### src/rtl/la_pkg.sv
// Shared definitions for the logic-analyser capture path: FSM states,
// sampler trigger encodings and default capture geometry.
package la_pkg;

  localparam int DEF_ADDR_WIDTH = 10;
  localparam int DEF_DEPTH      = 1 << DEF_ADDR_WIDTH;
  localparam int DEF_POST_TRIG  = 512;

  typedef enum logic [1:0] {
    IDLE,
    PRE,
    POST,
    READ
  } cap_state_e;

  typedef enum logic [1:0] {
    TRIG_NONE,
    TRIG_LEVEL,
    TRIG_RISE,
    TRIG_FALL
  } trig_kind_e;

endpackage

### src/rtl/capture_ram.sv
// Simple dual-port sample RAM: one write port, one synchronous read port
// with registered, enable-held read data (block RAM template).
module capture_ram #(
  parameter int BUS_WIDTH  = 1,
  parameter int ADDR_WIDTH = 10
) (
  input  logic                  clk,
  input  logic                  we,
  input  logic [ADDR_WIDTH-1:0] waddr,
  input  logic [BUS_WIDTH-1:0]  wdata,
  input  logic                  re,
  input  logic [ADDR_WIDTH-1:0] raddr,
  output logic [BUS_WIDTH-1:0]  rdata
);

  logic [BUS_WIDTH-1:0] mem [1 << ADDR_WIDTH];

  // NOTE: no reset on the array or read register; a reset here would
  // prevent mapping onto block RAM.
  always_ff @(posedge clk) begin
    if (we) mem[waddr] <= wdata;
    if (re) rdata <= mem[raddr];
  end

endmodule

### src/rtl/capture_buffer.sv
// Circular pre/post-trigger sample capture with oldest-first valid/ready
// readout through a RAM-latency pipeline and registered output stage.
module capture_buffer
  import la_pkg::*;
#(
  parameter int BUS_WIDTH  = 1,
  parameter int ADDR_WIDTH = DEF_ADDR_WIDTH,
  parameter int POST_TRIG  = DEF_POST_TRIG
) (
  input  logic                  clk,
  input  logic                  rst,
  input  logic                  arm,
  input  logic [BUS_WIDTH-1:0]  Q,
  input  logic [ADDR_WIDTH-1:0] addrq,
  input  logic                  wren,
  input  logic                  trigger,
  output logic                  busy,
  output logic                  done,
  output logic [ADDR_WIDTH-1:0] trig_addr,
  output logic [BUS_WIDTH-1:0]  rd_data,
  output logic                  rd_valid,
  input  logic                  rd_ready,
  output logic                  rd_last
);

  localparam int DEPTH = 1 << ADDR_WIDTH;
  localparam int CW    = ADDR_WIDTH + 1;
  localparam logic [CW-1:0] DEPTH_C  = CW'(DEPTH);
  localparam logic [CW-1:0] FILL_THR = CW'(DEPTH - POST_TRIG);
  localparam logic [CW-1:0] POST_END = CW'(POST_TRIG - 1);

  cap_state_e            state, state_nxt;
  logic [CW-1:0]         fill_cnt, post_cnt, rd_cnt;
  logic [ADDR_WIDTH-1:0] last_addr, rd_ptr;
  logic [BUS_WIDTH-1:0]  ram_q;
  logic                  mid_valid, mid_last;
  logic                  trig_ok, post_end, rd_fire, out_load, issue, ram_we;

  // Middle stage holds the RAM read data; a new read is issued only when
  // that slot is empty or drains into the output register this cycle.
  always_comb begin
    trig_ok  = (state == PRE) && wren && trigger && (fill_cnt >= FILL_THR);
    post_end = (state == POST) && wren && (post_cnt == POST_END);
    rd_fire  = rd_valid && rd_ready;
    out_load = mid_valid && (!rd_valid || rd_ready);
    issue    = (state == READ) && (rd_cnt != DEPTH_C) && (!mid_valid || out_load);
    ram_we   = wren && ((state == PRE) || (state == POST));
  end

  // NOTE: next state defaults to the current state before the case so no
  // path leaves it unassigned (no latch).
  always_comb begin
    state_nxt = state;
    unique case (state)
      IDLE:    if (arm) state_nxt = PRE;
      PRE:     if (trig_ok) state_nxt = POST;
      POST:    if (post_end) state_nxt = READ;
      READ:    if (rd_fire && rd_last) state_nxt = IDLE;
      default: state_nxt = IDLE;
    endcase
  end

  assign busy = (state != IDLE);

  // NOTE: all sequential state uses non-blocking assignment so every
  // register samples pre-edge values regardless of statement order.
  always_ff @(posedge clk) begin
    if (rst) state <= IDLE;
    else     state <= state_nxt;
  end

  always_ff @(posedge clk) begin
    if (rst) begin
      done      <= 1'b0;
      trig_addr <= '0;
      fill_cnt  <= '0;
      post_cnt  <= '0;
      rd_cnt    <= '0;
      last_addr <= '0;
      rd_ptr    <= '0;
      mid_valid <= 1'b0;
      mid_last  <= 1'b0;
      rd_data   <= '0;
      rd_valid  <= 1'b0;
      rd_last   <= 1'b0;
    end else begin
      done <= (state == READ) && rd_fire && rd_last;

      if ((state == IDLE) && arm) begin
        fill_cnt <= '0;
        post_cnt <= '0;
      end
      if ((state == PRE) && wren && (fill_cnt != DEPTH_C)) fill_cnt <= fill_cnt + 1'b1;
      if (trig_ok) trig_addr <= addrq;
      if ((state == POST) && wren) post_cnt <= post_cnt + 1'b1;

      if (post_end) begin
        last_addr <= addrq;
        rd_ptr    <= addrq + 1'b1;
        rd_cnt    <= '0;
      end

      if (issue) begin
        rd_ptr   <= rd_ptr + 1'b1;
        rd_cnt   <= rd_cnt + 1'b1;
        mid_last <= (rd_ptr == last_addr);
      end

      if (issue)         mid_valid <= 1'b1;
      else if (out_load) mid_valid <= 1'b0;

      if (out_load) begin
        rd_data  <= ram_q;
        rd_last  <= mid_last;
        rd_valid <= 1'b1;
      end else if (rd_fire) begin
        rd_valid <= 1'b0;
        rd_last  <= 1'b0;
      end
    end
  end

  capture_ram #(
    .BUS_WIDTH (BUS_WIDTH),
    .ADDR_WIDTH(ADDR_WIDTH)
  ) u_ram (
    .clk  (clk),
    .we   (ram_we),
    .waddr(addrq),
    .wdata(Q),
    .re   (issue),
    .raddr(rd_ptr),
    .rdata(ram_q)
  );

endmodule

### config.mk
export PLATFORM = asap7
export DESIGN_NAME = capture_buffer
export DESIGN_NICKNAME = d
export VERILOG_FILES = /design/src/rtl/la_pkg.sv /design/src/rtl/capture_ram.sv /design/src/rtl/capture_buffer.sv
export SDC_FILE = /design/constraint.sdc
export NUM_CORES = 2
export LEC_CHECK = 0
export BUFFER_PORTS_ARGS = -buffer_cell BUFx2_ASAP7_75t_R
export CORE_UTILIZATION = 45
export CORNER = WC
export CTS_BUF_LIST = BUFx8_ASAP7_75t_R
export DETAILED_ROUTE_END_ITERATION = 10
export PLACE_DENSITY = 0.63
export SLEW_MARGIN = 40
export SYNTH_ARGS = -nofsm -noshare
export SYNTH_HDL_FRONTEND = slang
export SYNTH_SLANG_ARGS = --single-unit
### constraint.sdc
# times in ps, capacitances in fF
create_clock -name clk -period 820 [get_ports clk]
set_clock_uncertainty 10 [all_clocks]
set_input_delay 82 -clock clk [delete_from_list [all_inputs] [get_ports clk]]
set_output_delay 82 -clock clk [all_outputs]
set_load 0.5 [all_outputs]
* After elaboration in Yosys (flattened, before gate mapping)
Memories as Yosys holds them, arrays and structs flattened. A register that Yosys moved wholly into a read port is not among the register bits. Index checks and enable logic that the tools add are counted. Widths: inputs -> output; s select.
Storage, ports and cells: input port bits 17, register bits after elaboration 71, RAM bits 1024, memories kept 1, output and inout bits 15, latch bits 0, bits in read-only memories 0
Operators by class: order comparisons 1, $mul 0, equal/unequal tests 11, divide/modulo/power cells 0, add/subtract/negate cells 5, bitwise gates (word level) 0, reduce and logical (&&, ||, !) cells 28, shift operators 0, multiplexer cells 19
Memory list:
- u_ram.mem | words 1024, bits a word 1, read ports 1, clocked after Yosys merged registers in 1, write ports 1, RTL line capture_ram.sv:16 | logic [BUS_WIDTH-1:0] mem [1 << ADDR_WIDTH];
Operator list (number):
- $mux 11 | 5
- $add 11x1->11 const B | 3
- $ne 11x11->1 const B | 2
- $add 10x1->10 const B | 2
- $mux 10 | 2
- $logic_and 1x1->1 | 15
- $reduce_bool 2->1 | 6
- $eq 11x9->1 const B | 1
- $ge 11x10->1 const B | 1
- $eq 10x10->1 | 1
- $mux 2 | 4
- $pmux 2 s4 | 1
- $mux 1 | 7
- $ne 2x2->1 const B | 3
- $eq 2x2->1 const B | 2
- $reduce_and 4->1 | 1
- $logic_or 1x1->1 | 3
- $eq 2x1->1 const B | 1
- $logic_not 1->1 | 2
- $logic_not 2->1 | 1
- $ne 2x1->1 const B | 1

* Longest topological paths before layout
depth after elaboration 6, depth in mapped cells 13

* Cells and area by module
A second synthesis with hierarchy kept.
Second synthesis, totals: cell total of the unflattened synthesis 7082, area total of the unflattened synthesis 873.925 µm²
Modules (own cells, without submodules):
- capture_ram | seq. area each 298.890 µm², times used 1, cells each 6582, area an instance 813.535 µm²
- capture_buffer | seq. area each 20.704 µm², times used 1, cells each 500, area an instance 60.390 µm²

* Worst setup path before layout
No wires, ideal clock.
path kind reg-to-reg, start point register post_cnt[1], end point register rd_ptr[8], data arrival time 559.9 ps, stages on the path, launching flop included 10, setup time 27.6 ps, clock period less this slack 597.5 ps, path buffers 0, path slack 222.5 ps, cells stage by stage DFFHQNx1 OR3x1 OR4x1 OR4x1 OR3x2 AND2x4 OR4x1 OAI21x1 AO21x1 AND2x4
Between the ends: cells in the longest elaborated chain, start to end 3
Ends and longest elaborated chain:
- start, declared | RTL line capture_buffer.sv:33 | logic [CW-1:0] fill_cnt, post_cnt, rd_cnt;
- start signal, assigned | RTL line capture_buffer.sv:95 | if ((state == POST) && wren) post_cnt <= post_cnt + 1'b1;
- $eq 11x9->1 | RTL line capture_buffer.sv:43 | post_end = (state == POST) && wren && (post_cnt == POST_END);
- $logic_and 1x1->1 | RTL line capture_buffer.sv:43
- $reduce_bool 2->1 (no line)
- end signal, assigned | RTL line capture_buffer.sv:99 | rd_ptr <= addrq + 1'b1;
- end signal, assigned | RTL line capture_buffer.sv:104 | rd_ptr <= rd_ptr + 1'b1;
- end, declared | RTL line capture_buffer.sv:34 | logic [ADDR_WIDTH-1:0] last_addr, rd_ptr;
Every way passes these cells. A chain may end at the register's enable or synchronous reset.

==> results.sh <==
export IMPL_status="finished, final reports clean"
export IMPL_critPathRequiredTime_ps=957
export IMPL_path_class="flip-flop to flip-flop"
export IMPL_fmax_mhz=1303
export IMPL_initial_core_util_pct=45.29
export IMPL_antenna_cells_inserted=0
export IMPL_p_leak_nw=13130
export IMPL_min_period_ps=767.5
export IMPL_grt_pass1_wl_um=31870
export IMPL_ios=32
export IMPL_clkTransAtPathRegs_ps=22
export IMPL_worst_setup_path_end_kind="flip-flop"
export IMPL_async_flop_share_pct=0
export IMPL_crit_chain="BUFx3 -> BUFx2 -> OR2x2 -> OA211x2 -> AOI211x1 -> OR4x1 -> AO33x2 -> OA21x2 -> NOR2x1 -> AO221x1 -> AOI221x1"
export IMPL_dieArea_um2=2112
export IMPL_power_mw=2.447
export IMPL_reg2reg_slack_ps=53
export IMPL_ys_types=41
export IMPL_dp_slack_ps=73.96
export IMPL_wl_um=21900
export IMPL_drive_gt1_share_pct=32.00
export IMPL_hpwlAfterDp_um=13080
export IMPL_first_global_vias=52460
export IMPL_die_h_um=45.96
export IMPL_critical_path_max_stage_delay_ps=159
export IMPL_layout_setup_ws_ps=52.54
export IMPL_die_w_um=45.96
export IMPL_peakVddDrop_mv=1.266
export IMPL_gp_congestion=0.5685
export IMPL_cts_tree="done"
export IMPL_critPathLaunchType="flip-flop"
export IMPL_h_tree_depth=4
export IMPL_port_buffer_count=31
export IMPL_ys_seq_area_share_pct=36.75
export IMPL_drt_iter0_markers=1453
export IMPL_mostFrequentLayoutCells="1093 x DFFHQNx1, 1057 x AND3x1, 931 x OR2x2"
export IMPL_post_cts_setup_buffers=0
export IMPL_final_hold_violation_count=0
export IMPL_fp_coreArea_um2=1920
export IMPL_layout_commonest_cell="DFFHQNx1"
export IMPL_reg2regPathDepth=11
export IMPL_syn_to_final_growth_pct=4.295
export IMPL_min_path_cells=4
export IMPL_syn_area_um2=869.6
export IMPL_via_per_inst=8.573
export IMPL_ys_flop_type="DFFHQNx1"
export IMPL_tightest_slew_ps=196.7
export IMPL_dr_pass1_iters=5
export IMPL_cap_violations=0
export IMPL_postSynthCellCount=7033
export IMPL_dpl_cell_area_um2=856.1
export IMPL_antenna_left=0
export IMPL_post_route_drc_count=0
export IMPL_finish_net_count=6762
export IMPL_numCtsBuffers=144
export IMPL_postLayoutCellArea_um2=907.0
export IMPL_hp_class="primary input to flip-flop"
export IMPL_finalSetupViolCount=0
export IMPL_slew_violations=0
export IMPL_grt_ovfl_total=0
export IMPL_insertion_delay_ps=158
export IMPL_cp_max_fo=28
export IMPL_p_per_area_nw_per_um2=2698
export IMPL_slew_headroom_pct=38.55
export IMPL_critPathSlowestCell="DFFHQNx3"
export IMPL_fin_util_pct=47.23
export IMPL_cts_sinks=1096
export IMPL_yosys_register_bits=1096
export IMPL_root_buffer="BUFx8"
export IMPL_arrival_ps=904
export IMPL_floorplan_rows=162
export IMPL_synth_nets=7050
export IMPL_fin_crit_sh_pct=93.59
export IMPL_grt_max_degree=89
export IMPL_grt_setup_unrepaired="no"
export IMPL_wl_per_cell_um=3.017
export IMPL_postSynthAreaPerCell_um2=0.1236
export IMPL_clock_path_buffers=3
export IMPL_vias=62240
export IMPL_ys_warn_count=1
export IMPL_grt_use_total_pct=12.10
export IMPL_timing_setup_tns_ps=0
==> where the power goes <==
group	internal [mW]	leakage, nW	switching, mW
combinational	0.0389	9090	0.0607
clock	0.589	630	0.469
sequential	1.27	3410	0.00903
==> area by class of cell <==
cell class	instances	area [um2]
fillers	9308	1013
clock inverters	77	4.010
clock buffers	178	31.14
multi-input cells	4812	475.5
flip-flops and latches	1096	319.7
inverters	316	14.07
repair buffers	375	50.68
well taps	406	11.84
==> path summary, 6_finish.rpt <==
path,to,from
setup / recovery,u_ram.rdata$_DFFE_PP_,rd_ptr[0]$_SDFFE_PP0P_
hold / removal,post_cnt[1]$_SDFFE_PP0P_,wren
setup reg to reg,u_ram.rdata$_DFFE_PP_,rd_ptr[0]$_SDFFE_PP0P_
hold reg to reg,u_ram.mem[709]$_DFFE_PP_,u_ram.mem[709]$_DFFE_PP_
==> through the flow <==
step | std cells | hold WS [ps]
floorplan | 7033 | 73.27
global placement | 6891 | 85.87
detailed placement | 6934 | 85.92
CTS | 7204 | 3.225
global route | 7260 | 3.380
finish | 7260 | 17.50
==> sequential cells by signal (all words and copies together) (netlist names), 2 cells and up <==
register,flops
fill_cnt,11
last_addr,10
post_cnt,11
rd_cnt,11
rd_ptr,10
state,2
trig_addr,10
u_ram.mem,1024
==> worst max-delay path: cells and delay by family (launching register included) <==
| family | cells | cell delay, ps |
|---|---|---|
| flops | 1 | 159 |
| buf+inv | 2 | 180 |
| compound gates | 6 | 237 |
| simple gates | 3 | 156 |
==> Yosys cell counts, drive strengths merged, types with 24 or more instances <==
cell,n,share of area [%]
NOR2,24,0.24
OAI21,27,0.36
OR2,931,9.4
AO33,37,0.62
BUF,809,7.0
AND3,1058,11
INV,316,1.6
OR4,128,1.5
OR3,50,0.50
DFFHQN,1096,37
NAND2,547,5.5
OA211,401,5.4
AO21,398,4.0
OA21,30,0.35
AOI211,130,2.6
AND2,191,1.9
AOI21,802,11
==> cells by family (layout without fill, tap and decap cells) <==
logic type / after synthesis / count (layout) / synth area share (%)
compound gates: 1846 / 1846 / 24.46
buf+inv: 1125 / 946 / 8.564
flops: 1096 / 1096 / 36.75
xor+xnor: 11 / 11 / 0.2029
simple gates: 2955 / 2955 / 30.03
==> layer usage <==
layer | vias to the layer above | global-route usage (%) | routed length, um
M6 | 0 | 0 | 3
M7 | - | 0 | 0
M5 | 2 | 1.749 | 382
M2 | 35010 | 29.86 | 8672
M4 | 317 | 2.879 | 2219
M1 | 23460 | - | -
M3 | 3454 | 24.35 | 10620
==> timing repair <==
item	CTS	global route
hold buffers	15	1
hold endpoints to repair	28	4
resized for setup	0	0
No activity file was read; power rests on OpenSTA's default activity.
